<file path="src/rtl/bus_grant_arbiter.sv">
// ----------------------------------------------------------------------------
// bus_grant_arbiter
//
// Purpose:
//   Produces the registered 5-bit one-hot select for the shared 16-bit
//   datapath bus multiplexer. Five requestors (0=PC, 1=MDR, 2=ALU, 3=MARMUX,
//   4=spare) raise level requests. Grants rotate round-robin. A grantee that
//   holds the bus while someone else waits is cut off after HOLD_MAX cycles.
//   An all-zero grant leaves the bus undriven, so it reads as zero.
//
// Parameters:
//   HOLD_MAX  maximum consecutive grant cycles while another requestor waits
//             (0 = unlimited, legal range 0..255)
//   CNT_W     hold counter width, 2**CNT_W must exceed HOLD_MAX
//
// Ports:
//   Clk          in   1  system clock, all state on the rising edge
//   Reset        in   1  asynchronous active-high reset
//   Req          in   5  level requests, bit i = requestor i
//   Grant        out  5  registered one-hot grant or 5'b00000 (mux Select)
//   GrantIdx     out  3  binary index of the grantee, 3'd7 when Grant == 0
//   Busy         out  1  high while Grant != 0
//   HoldExpired  out  1  one-cycle pulse after a grant is cut by the hold limit
//
// Build option:
//   BUS_ARB_TURNAROUND_EN  when defined, every owner change passes through
//                          a one-cycle GAP with Grant == 0 so that two bus
//                          drivers never overlap.
// ----------------------------------------------------------------------------
module bus_grant_arbiter #(
  parameter int unsigned HOLD_MAX = 8,
  parameter int unsigned CNT_W    = 8
) (
  input  logic       Clk,
  input  logic       Reset,
  input  logic [4:0] Req,
  output logic [4:0] Grant,
  output logic [2:0] GrantIdx,
  output logic       Busy,
  output logic       HoldExpired
);

  // --------------------------------------------------------------------------
  // State encoding
  // --------------------------------------------------------------------------
  localparam logic [1:0] ST_IDLE  = 2'd0;
  localparam logic [1:0] ST_GRANT = 2'd1;
`ifdef BUS_ARB_TURNAROUND_EN
  localparam logic [1:0] ST_GAP   = 2'd2;
`endif

  localparam logic [2:0] IDX_NONE = 3'd7;
  localparam logic [2:0] IDX_LAST = 3'd4;

  // Counter value seen during the final permitted cycle of a contested grant.
  localparam logic [CNT_W-1:0] HOLD_LAST =
    (HOLD_MAX == 0) ? '0 : CNT_W'(HOLD_MAX - 1);
  localparam bit HOLD_EN = (HOLD_MAX != 0);

  // --------------------------------------------------------------------------
  // Helpers
  // --------------------------------------------------------------------------
  // First requestor after 'last' in circular order 0..4; IDX_NONE if none.
  function automatic logic [2:0] rr_pick(input logic [4:0] req,
                                         input logic [2:0] last);
    logic [2:0] idx;
    logic       found;
    logic [2:0] j;
    idx   = IDX_NONE;
    found = 1'b0;
    for (int k = 1; k <= 5; k++) begin
      j = 3'((int'(last) + k) % 5);
      if (!found && req[j]) begin
        idx   = j;
        found = 1'b1;
      end
    end
    return idx;
  endfunction

  function automatic logic [4:0] to_onehot(input logic [2:0] idx);
    return (idx <= IDX_LAST) ? (5'b00001 << idx) : 5'b00000;
  endfunction

  // --------------------------------------------------------------------------
  // State registers
  // --------------------------------------------------------------------------
  logic [1:0]       state_q,   state_d;
  logic [4:0]       grant_q,   grant_d;
  logic [2:0]       last_q,    last_d;     // round-robin pointer / owner index
  logic [CNT_W-1:0] cnt_q,     cnt_d;      // cycles held minus one
  logic             hexp_q,    hexp_d;

  // --------------------------------------------------------------------------
  // Request decode
  // --------------------------------------------------------------------------
  logic [4:0] others;        // waiting requestors other than the grantee
  logic       owner_req;     // grantee still requesting
  logic       hold_hit;      // grantee has used its full contested window
  logic       cnt_sat;
  logic [2:0] pick_all;      // pick over every request

  assign others    = Req & ~grant_q;
  assign owner_req = |(Req & grant_q);
  assign cnt_sat   = &cnt_q;
  assign pick_all  = rr_pick(Req, last_q);

  // Greater-or-equal keeps the hold bounded even when a second requestor
  // shows up after the grantee already ran past the limit uncontested.
  assign hold_hit  = HOLD_EN && (cnt_q >= HOLD_LAST);

`ifndef BUS_ARB_TURNAROUND_EN
  // The grantee is masked out, so on a hold revoke the bus goes elsewhere
  // and the old grantee re-queues behind everyone in round-robin order.
  logic [2:0] pick_other;
  assign pick_other = rr_pick(others, last_q);
`endif

  // --------------------------------------------------------------------------
  // Next-state logic
  // --------------------------------------------------------------------------
  always_comb begin
    // NOTE: every signal written here gets a default first; a path that skips
    // an assignment would otherwise infer a latch.
    state_d = state_q;
    grant_d = grant_q;
    last_d  = last_q;
    cnt_d   = cnt_q;
    hexp_d  = 1'b0;

    unique case (state_q)
      ST_IDLE: begin
        if (|Req) begin
          state_d = ST_GRANT;
          grant_d = to_onehot(pick_all);
          last_d  = pick_all;
          cnt_d   = '0;
        end
      end

      ST_GRANT: begin
        if (!owner_req || (hold_hit && |others)) begin
          // A grantee that drops Req on its last window cycle is an ordinary
          // release, so the pulse needs the grantee still requesting.
          hexp_d = owner_req;
          cnt_d  = '0;
`ifdef BUS_ARB_TURNAROUND_EN
          state_d = ST_GAP;
          grant_d = 5'b00000;
`else
          if (|others) begin
            grant_d = to_onehot(pick_other);
            last_d  = pick_other;
          end else begin
            state_d = ST_IDLE;
            grant_d = 5'b00000;
          end
`endif
        end else if (!cnt_sat) begin
          cnt_d = cnt_q + 1'b1;
        end
      end

`ifdef BUS_ARB_TURNAROUND_EN
      ST_GAP: begin
        // The next owner is chosen from Req at GAP exit, not at revoke time;
        // last_q still holds the previous owner, which therefore ranks last.
        if (|Req) begin
          state_d = ST_GRANT;
          grant_d = to_onehot(pick_all);
          last_d  = pick_all;
        end else begin
          state_d = ST_IDLE;
        end
      end
`endif

      default: begin
        state_d = ST_IDLE;
        grant_d = 5'b00000;
        cnt_d   = '0;
      end
    endcase
  end

  // --------------------------------------------------------------------------
  // Registers
  // --------------------------------------------------------------------------
  always_ff @(posedge Clk or posedge Reset) begin
    // NOTE: sequential state uses non-blocking assignments so every register
    // samples the pre-edge values regardless of statement order.
    if (Reset) begin
      state_q <= ST_IDLE;
      grant_q <= 5'b00000;
      last_q  <= IDX_LAST;    // requestor 0 is first in line after reset
      cnt_q   <= '0;
      hexp_q  <= 1'b0;
    end else begin
      state_q <= state_d;
      grant_q <= grant_d;
      last_q  <= last_d;
      cnt_q   <= cnt_d;
      hexp_q  <= hexp_d;
    end
  end

  // --------------------------------------------------------------------------
  // Outputs, all decoded from registered state
  // --------------------------------------------------------------------------
  always_comb begin
    unique case (grant_q)
      5'b00001: GrantIdx = 3'd0;
      5'b00010: GrantIdx = 3'd1;
      5'b00100: GrantIdx = 3'd2;
      5'b01000: GrantIdx = 3'd3;
      5'b10000: GrantIdx = 3'd4;
      default:  GrantIdx = IDX_NONE;
    endcase
  end

  assign Grant       = grant_q;
  assign Busy        = |grant_q;
  assign HoldExpired = hexp_q;

endmodule

</file>
<file path="config.mk">
export PLATFORM = asap7
export DESIGN_NAME = bus_grant_arbiter
export DESIGN_NICKNAME = d
export VERILOG_FILES = /design/src/rtl/bus_grant_arbiter.sv
export SDC_FILE = /design/constraint.sdc
export NUM_CORES = 1
export LEC_CHECK = 0
export BUFFER_PORTS_ARGS = -buffer_cell BUFx2_ASAP7_75t_R
export CAP_MARGIN = 20
export CORE_MARGIN = 1
export CORE_UTILIZATION = 62
export CORNER = BC
export DETAILED_ROUTE_END_ITERATION = 8
export PLACE_DENSITY = 0.83
export SETUP_SLACK_MARGIN = 30.0
export SYNTH_ARGS = -nofsm -noshare
export SYNTH_HDL_FRONTEND = slang
export SYNTH_SLANG_ARGS = --single-unit
</file>
<file path="constraint.sdc">
# times in ps, capacitances in fF
create_clock -name Clk -period 360 [get_ports Clk]
set_input_delay 18 -clock Clk [delete_from_list [all_inputs] [get_ports Clk]]
set_output_delay 18 -clock Clk [all_outputs]
set_load 1 [all_outputs]
</file>
==> results of run 1 <==
area by class of cell:
| class | count | area, um2 |
|---|---|---|
| fillers | 353 | 19.3 |
| repair buffers | 34 | 2.96 |
| clock buffers | 4 | 0.394 |
| multi-input cells | 270 | 28.9 |
| inverters | 26 | 1.24 |
| tie cells | 18 | 0.787 |
| flip-flops and latches | 18 | 6.82 |
| well taps | 58 | 1.69 |
critical path: cells and delay by family, from the launching register on:
| family | cells | cell delay, ps |
|---|---|---|
| flip-flops | 1 | 48 |
| AO/OA/AOI/OAI | 3 | 82 |
| buffers and inverters | 3 | 61 |
| AND/OR/NAND/NOR | 5 | 113 |
stage by stage:
stage          setup WS [ps]  hold slack [ps]  utilization (%)
2_1_floorplan           55.8             28.4                -
3_3_place_gp            30.5             44.4             67.0
3_5_place_dp            21.5             44.7             67.0
4_1_cts                 30.6             7.45             68.3
5_1_grt                 29.7             7.40             68.9
6_report                34.2             6.78             68.9
sequential cells by signal, summed over array words and instances, names as in the netlist:
| name | count |
|---|---|
| cnt_q | 8 |
| Grant | 5 |
| last_q | 3 |
| HoldExpired | 1 |
| state_q | 1 |
placed cells by master, fill, tap and decap left out, drive strengths merged, types with 17 or more instances in the layout:
master      n
DFFASRHQN  18
BUF        38
NAND2      35
AND3       20
AND2       22
TIEHI      18
AO21       30
OR3        17
INV        26
OA21       22
per-layer routing:
layer  up-vias  global-route usage [%]
M7           -                       0
M6           0                       0
M5           0                    2.44
M4          28                    1.68
M3         273                    23.6
M2        1816                    25.1
M1        1292                       -
logic make-up after synthesis:
| kind of cell | synth area share, % |
|---|---|
| other | 0.111 |
| adder cells (fa/ha/maj) | 0.664 |
| AO/OA/AOI/OAI | 38.8 |
| buffers and inverters | 9.55 |
| AND/OR/NAND/NOR | 30.8 |
| flip-flops | 17.3 |
| XOR/XNOR | 2.84 |
path summary, 6_finish.rpt:
kind / to / slack, ps / cells past startpoint
min in group Clk: HoldExpired / 33 / 3
max: Grant[3] / 34 / 11
max reg2reg: Grant[3] / 34 / 11
min: HoldExpired / 7 / 2
min reg2reg: cnt_q[7] / 45 / 1
max in group asynchronous: last_q[2] / 309 / 2
what timing repair did:
item / 4_1_cts / 5_1_grt
pin swaps: 1 / 1
cloned: 0 / 1
gates resized for setup: 2 / 6
setup endpoints to repair: 4 / 2
setup buffers: 4 / 2
==> results.py, run 1 <==
metrics = {
    "min_path": {
        "hold_class": "input pin to asynchronous set/reset pin",
    },
    "worst_setup_path": {
        "crit_chain": "BUFx10 > INVx5 > BUFx3 > OA211x2 > OR4x1 > OAI22x1 > NOR2x1 > AND2x2 > AO222x2 > OR5x1 > NAND2x1",
        "worstSetupPathType": "flip-flop to flip-flop",
        "timing.rr.start": "last_q[0]",
        "critical_path_arrival_ps": 347,
        "cp_slowest_cell": "DFFASRHQNx1",
        "crit_fanout": 18,
        "critPathCaptureType": "flip-flop",
        "worstSetupStartpointType": "flip-flop",
        "slowest_delay_ps": 48,
        "crit_start": "last_q[0]",
        "crit_required_ps": 381,
    },
    "final_layout": {
        "drive_gt1_share_pct": 35.1,
        "area_growth_pct": 8.30,
        "stdcell_area_um2": 42.8,
        "antenna_cells": 0,
        "final_nets": 378,
        "fin_cells": 428,
    },
    "clocking": {
        "root_buffer": "BUFx2",
        "cts_max_path_buffers": 2,
        "cts.sink_count": 18,
        "clk_pin_slew_ps": 23,
        "clk_latency_ps": 34,
        "cts_htree_levels": 1,
        "numCtsBuffers": 3,
        "cts_hold_buf": 0,
        "cts_tree": "built",
    },
    "run_status": {
        "outcome": "finished clean",
    },
    "drt": {
        "drt_iter0_markers": 116,
        "dr.pass1.iters": 6,
        "ant_nets": 0,
        "routed-wl-m3_um": 481,
        "wl_per_cell_um": 2.13,
        "routed_via_density": 7.96,
        "wl_m2_um": 302,
        "highest_layer": "M5",
        "vias": 3409,
        "drt-total-wl_um": 913,
        "wl_m4_um": 107,
        "drcViolationCount": 0,
    },
    "synth": {
        "synth.most_common_cell": "NAND2x1",
        "seq_area_frac_synth_pct": 17.3,
        "synth_commonest_cells": "35 x NAND2x1, 30 x AO21x1, 23 x INVx1, 22 x OA21x2",
        "synth_warnings": 1,
        "async_flop_share_pct": 100,
        "yosysTopAreaCell": "DFFASRHQNx1",
        "postSynthAreaPerCell_um2": 0.115,
        "netlist_instances": 345,
        "syn-cell-area_um2": 39.5,
        "synth.distinct_cells": 42,
        "synth_area_leaders": "DFFASRHQNx1 17%, NAND2x1 7.7%, AO21x1 6.6%, OA21x2 5.7%, AND2x2 4.6%",
        "yosys.area.top_type_share_pct": 17.3,
        "synth_seq_cells": 18,
        "ys.flop_type": "DFFASRHQNx1",
    },
    "global_routing": {
        "grt_max_degree": 37,
        "grt_util_all_layers_pct": 11.0,
        "grt_pass1_wl_mm": 1.42,
        "grt_pass1_vias": 2971,
        "grt_overflow": 0,
    },
    "floorplanning": {
        "num_io_pins": 17,
        "die_h_um": 9.99,
        "dieArea_um2": 99.7,
        "core.rowCount": 29,
        "die_w_um": 9.99,
        "start_util_pct": 63.6,
        "core_um2": 62.2,
    },
    "placement": {
        "port_buffers": 16,
        "routabilityCongestion": 0.669,
        "dpl.hpwl_um": 683,
        "placedInstanceArea_um2": 41.6,
        "numPlacedInstances": 417,
    },
    "sta": {
        "period_share_pct": 90.5,
        "maxSlewViolCount": 0,
        "fmax_ghz": 3.07,
        "worst_slew_pin_slew_ps": 114,
        "setup_violations": 0,
        "finalHoldViolations": 0,
        "min_period_ps": 326,
        "maxSlewHeadroom_pct": 64.3,
        "rsz0062_at_grt": "no",
        "tns_ps": 0,
        "skew_ps": 2.46,
    },
    "flow_run": {
        "maxCapViolations": 0,
    },
}
Power of run 1 is not shown: default switching activity piles up to over one toggle a cycle in this logic, so the estimate is an artifact.
==> run 2, diff against run 1 <==
--- a/config.mk
+++ b/config.mk
@@ -11,7 +11,7 @@
 export CORE_UTILIZATION = 62
 export CORNER = BC
 export DETAILED_ROUTE_END_ITERATION = 8
-export PLACE_DENSITY = 0.83
+export PLACE_DENSITY = 0.93
 export SETUP_SLACK_MARGIN = 30.0
 export SYNTH_ARGS = -nofsm -noshare
 export SYNTH_HDL_FRONTEND = slang
==> run 2 against run 1 <==
Clock skew rose by 0.67 ps. Count of clock-buffer cells in the layout unchanged. Final cell count increased by 0.23%. Sequential share of layout area barely moved. Global-route usage decreased by 0.55 points. Maximum frequency is 2.6% lower. Routed wire length decreased by 5.1%. Register-to-register slack worse by 9 ps. Setup slack got worse by 8.7 ps. Critical endpoint unchanged.
==> results.py, run 2 (synthesized netlist as in run 1, its figures left out) <==
metrics = {
    "final_layout": {
        "mostFrequentLayoutCell": "NAND2x1",
        "area_growth_pct": 8.44,
        "layout_common_cells": "35 x NAND2x1, 30 x AO21x1, 23 x INVx1, 22 x OA21x2, 21 x AND2x2",
        "fill_cells": 302,
        "antenna_cells": 0,
        "final_nets": 379,
        "drive_gt1_share_pct": 35.0,
        "largest_reg_flops": 8,
        "max_flop_register": "cnt_q",
    },
    "worst_setup_path": {
        "crit_chain": "BUFx6f > INVx3 > OR3x2 > OA211x2 > AO211x2 > AND3x1 > AND2x2 > AO221x1 > AO32x1 > OR5x1 > NAND2x1",
        "worstSetupStartpointType": "flip-flop",
        "worstSetupPathType": "flip-flop to flip-flop",
        "cp_slowest_cell": "DFFASRHQNx1",
        "path_buf_inv": 2,
        "crit_required_ps": 384,
        "critPathCaptureType": "flip-flop",
        "crit_fanout": 37,
        "slowest_delay_ps": 46,
        "critical_path_arrival_ps": 358,
        "crit_family": "simple AND/OR/NAND/NOR gates",
    },
    "floorplanning": {
        "die_h_um": 9.99,
        "start_util_pct": 63.6,
        "core_um2": 62.2,
        "num_io_pins": 17,
        "core.rowCount": 29,
        "die_w_um": 9.99,
        "dieArea_um2": 99.7,
    },
    "sta": {
        "skew_ps": 3.14,
        "rsz0062_at_grt": "yes",
        "finalHoldViolations": 0,
        "tns_ps": 0,
        "worst_slew_pin_slew_ps": 119,
        "period_share_pct": 92.9,
        "fmax_ghz": 2.99,
        "maxSlewHeadroom_pct": 62.7,
        "setup_violations": 0,
        "maxSlewViolCount": 0,
        "min_period_ps": 334,
    },
    "drt": {
        "drcViolationCount": 0,
        "vias": 3465,
        "ant_nets": 0,
        "drt-total-wl_um": 866,
        "wl_per_cell_um": 2.02,
        "drt_iter0_markers": 143,
        "routed_via_density": 8.08,
        "dr.pass1.iters": 4,
    },
    "placement": {
        "routabilityCongestion": 0.583,
        "dpl.hpwl_um": 661,
        "port_buffers": 16,
    },
    "clocking": {
        "numCtsBuffers": 3,
        "cts_hold_buf": 0,
        "clk_pin_slew_ps": 25,
        "root_buffer": "BUFx2",
        "clk_latency_ps": 34,
        "cts.sink_count": 18,
        "cts_max_path_buffers": 2,
        "cts_htree_levels": 1,
        "cts_tree": "built",
    },
    "global_routing": {
        "grt_max_degree": 38,
        "grt_overflow": 0,
        "grt_pass1_wl_mm": 1.37,
        "grt_pass1_vias": 2971,
        "grt_util_all_layers_pct": 10.4,
    },
    "min_path": {
        "hold_class": "input pin to asynchronous set/reset pin",
    },
    "flow_run": {
        "maxCapViolations": 0,
    },
    "run_status": {
        "outcome": "finished clean",
    },
}
## run 2: final timing paths
kind | from | endpoint | slack (ps) | cells after the start
setup / recovery | last_q[1] | Grant[3] | 26 | 11
hold / removal | Reset | last_q[0] | 9 | 2
setup reg to reg | last_q[1] | Grant[3] | 26 | 11
hold reg to reg | cnt_q[7] | cnt_q[7] | 45 | 1
max in group asynchronous | Reset | last_q[2] | 305 | 2
min in group Clk | Req[2] | HoldExpired | 32 | 3
## run 2: routing by layer
metal,wire length (um),up-vias,global-route usage [%]
M5,18,2,1.93
M2,278,1831,23.9
M1,-,1294,-
M7,0,-,0
M3,427,312,21.1
M6,0,0,0
M4,141,26,3.57
## run 2: through the flow
step           cell area, um2  worst slack [ps]  util, %  hold slack [ps]  std cells
2_1_floorplan            40.3              55.8        -             28.4        362
3_3_place_gp             42.0              27.2     67.5             43.2        420
3_5_place_dp             42.0              18.5     67.5             43.6        420
4_1_cts                  42.8              30.7     68.8             9.07        428
5_1_grt                  42.9              28.5     69.0             9.20        429
6_report                 42.9              25.6     69.0             8.59        429
## run 2: what timing repair did
item                                    CTS  global route
endpoints found under the setup margin    8             5
hold endpoints to repair                  0             0
pin swaps                                 0             1
gates resized for setup                   0             2
gates cloned                              0             0
setup buffers                             4             1
## run 2: cell type report
cell class	instances	area, um2	share of cell area [%]
Multi-Input combinational cell	270	28.9	67.4
Sequential cell	18	6.82	15.9
Timing Repair Buffer	35	3.06	7.14
Tap cell	58	1.69	3.94
Inverter	26	1.21	2.82
Tie cell	18	0.787	1.84
Clock buffer	4	0.394	0.918
Power of run 2 is left out for the same reason.
==> run 3, diff against run 2 <==
--- a/config.mk
+++ b/config.mk
@@ -7,12 +7,14 @@
 export LEC_CHECK = 0
 export BUFFER_PORTS_ARGS = -buffer_cell BUFx2_ASAP7_75t_R
 export CAP_MARGIN = 20
+export CORE_ASPECT_RATIO = 1.4
 export CORE_MARGIN = 1
 export CORE_UTILIZATION = 62
 export CORNER = BC
 export DETAILED_ROUTE_END_ITERATION = 8
 export PLACE_DENSITY = 0.93
 export SETUP_SLACK_MARGIN = 30.0
+export SLEW_MARGIN = 20
 export SYNTH_ARGS = -nofsm -noshare
 export SYNTH_HDL_FRONTEND = slang
 export SYNTH_SLANG_ARGS = --single-unit
==> run 3 against run 2 <==
Non-clock buffer count increased by 7. Flip-flop and latch count stayed put. Register-to-register slack improved by 6 ps. First-iteration DRC count is 56% lower. Count of clock-buffer cells in the layout unchanged. Critical path depth did not move. Critical path type unchanged. Critical endpoint unchanged.
==> results.py, run 3 (synthesized netlist as in run 1, its figures left out) <==
metrics = {
    "global_routing": {
        "grt_pass1_wl_mm": 1.47,
        "grt_pass1_vias": 3099,
        "grt_overflow": 0,
        "grt_util_all_layers_pct": 11.2,
        "grt_max_degree": 24,
    },
    "sta": {
        "min_period_ps": 328,
        "fmax_ghz": 3.05,
        "tns_ps": 0,
        "skew_ps": 3.57,
        "setup_violations": 0,
        "maxSlewHeadroom_pct": 64.9,
        "finalHoldViolations": 0,
        "period_share_pct": 91.2,
        "maxSlewViolCount": 0,
        "rsz0062_at_grt": "no",
        "worst_slew_pin_slew_ps": 112,
    },
    "placement": {
        "routabilityCongestion": 0.642,
        "dpl.hpwl_um": 724,
        "port_buffers": 16,
    },
    "drt": {
        "wl_m2_um": 257,
        "vias": 3564,
        "wl_per_cell_um": 2.11,
        "routed-wl-m3_um": 533,
        "dr.pass1.iters": 4,
        "drt-total-wl_um": 941,
        "drcViolationCount": 0,
        "drt_iter0_markers": 63,
        "wl_m4_um": 99,
        "ant_nets": 0,
        "routed_via_density": 7.99,
    },
    "worst_setup_path": {
        "timing.rr.start": "last_q[2]",
        "path_buf_inv": 2,
        "worstSetupStartpointType": "flip-flop",
        "crit_fanout": 8,
        "critical_path_arrival_ps": 351,
        "reg2reg_slack_ps": 32,
        "crit_family": "compound AO/OA/AOI/OAI gates",
        "critPathCaptureType": "flip-flop",
        "worstSetupPathType": "flip-flop to flip-flop",
        "crit_chain": "BUFx3 > XNOR2x2 > AO221x1 > AOI22x1 > BUFx3 > AOI21x1 > OR3x1 > AO221x1 > AO32x1 > OR5x1 > NAND2x1",
        "reg2reg_depth": 11,
        "crit_required_ps": 382,
        "cp_slowest_cell": "DFFASRHQNx1",
        "slowest_delay_ps": 64,
        "rr_endpoint": "Grant[3]",
    },
    "clocking": {
        "cts_max_path_buffers": 2,
        "clk_pin_slew_ps": 23,
        "clk_latency_ps": 35,
        "cts.sink_count": 18,
        "cts_htree_levels": 1,
        "cts_hold_buf": 0,
        "root_buffer": "BUFx2",
        "numCtsBuffers": 3,
        "cts_tree": "built",
    },
    "floorplanning": {
        "die_h_um": 11.4,
        "num_io_pins": 17,
        "dieArea_um2": 100,
        "start_util_pct": 64.3,
        "core.rowCount": 34,
        "die_w_um": 8.75,
        "core_um2": 61.5,
    },
    "final_layout": {
        "area_growth_pct": 10.8,
        "layout_common_cells": "35 x NAND2x1, 30 x AO21x1, 23 x INVx1, 22 x OA21x2, 21 x AND2x2",
        "mostFrequentLayoutCell": "NAND2x1",
        "largest_reg_flops": 8,
        "final_nets": 386,
        "antenna_cells": 0,
        "max_flop_register": "cnt_q",
        "drive_gt1_share_pct": 36.2,
    },
    "run_status": {
        "outcome": "finished clean",
    },
    "flow_run": {
        "maxCapViolations": 0,
    },
    "min_path": {
        "hold_class": "input pin to asynchronous set/reset pin",
    },
}
[run 3: changes by cell type in the layout (fill, tap and decap cells not counted)]
cell / previous run / this run
BUFx6f: 4 / 5
BUFx3: 15 / 20
BUFx2: 19 / 20
[run 3: layout make-up]
type                    instances  area [um2]
multi-input cells             270        28.9
fillers                       307        17.6
flip-flops and latches         18        6.82
repair buffers                 42        3.72
well taps                      68        1.98
inverters                      26        1.21
tie cells                      18       0.787
clock buffers                   4       0.394
[run 3: metal layers]
metal,track usage [%],vias up,part of all wire (%)
M1,-,1308,-
M2,21.4,1849,27
M3,26.6,344,57
M4,1.07,63,11
M5,4.22,0,5.4
M6,0,0,0
M7,0,-,0
[run 3: per-stage QoR]
| step | hold WS (ps) | std cells | area [um2] | setup WS (ps) | utilization, % |
|---|---|---|---|---|---|
| 2_1_floorplan | 28.4 | 362 | 40.3 | 55.8 | - |
| 4_1_cts | 7.94 | 440 | 43.3 | 34.2 | 70.4 |
| 3_3_place_gp | 44.3 | 431 | 42.3 | 19.6 | 68.9 |
| 5_1_grt | 8.89 | 446 | 43.8 | 28.1 | 71.3 |
| 3_5_place_dp | 45.2 | 431 | 42.3 | 14.4 | 68.9 |
| 6_report | 5.98 | 446 | 43.8 | 31.8 | 71.3 |
[run 3: worst max path at each step]
stage,from,endpoint,slack (ps),cells past startpoint
floorplan,last_q[0],Grant[3],56,12
global placement,last_q[0],Grant[3],20,10
detailed placement,last_q[0],Grant[3],14,10
CTS,last_q[2],Grant[3],34,10
global route,last_q[2],Grant[3],28,11
finish,last_q[2],Grant[3],32,11
[run 3: worst reg2reg max path, stage by stage, from the launching register on]
cell and delay [ps]:
DFFASRHQNx1 64, BUFx3 22, XNOR2x2 34, AO221x1 34, AOI22x1 21, BUFx3 20, AOI21x1 8, OR3x1 22
AO221x1 24, AO32x1 23, OR5x1 34, NAND2x1 11
[run 3: timing repair]
| action | 4_1_cts | 5_1_grt |
|---|---|---|
| cloned | 0 | 1 |
| setup buffers | 5 | 5 |
| pin swaps | 0 | 1 |
| gates resized for setup | 0 | 2 |
| endpoints found under the setup margin | 5 | 1 |
| hold endpoints to repair | 0 | 0 |
Power of run 3 is left out for the same reason.
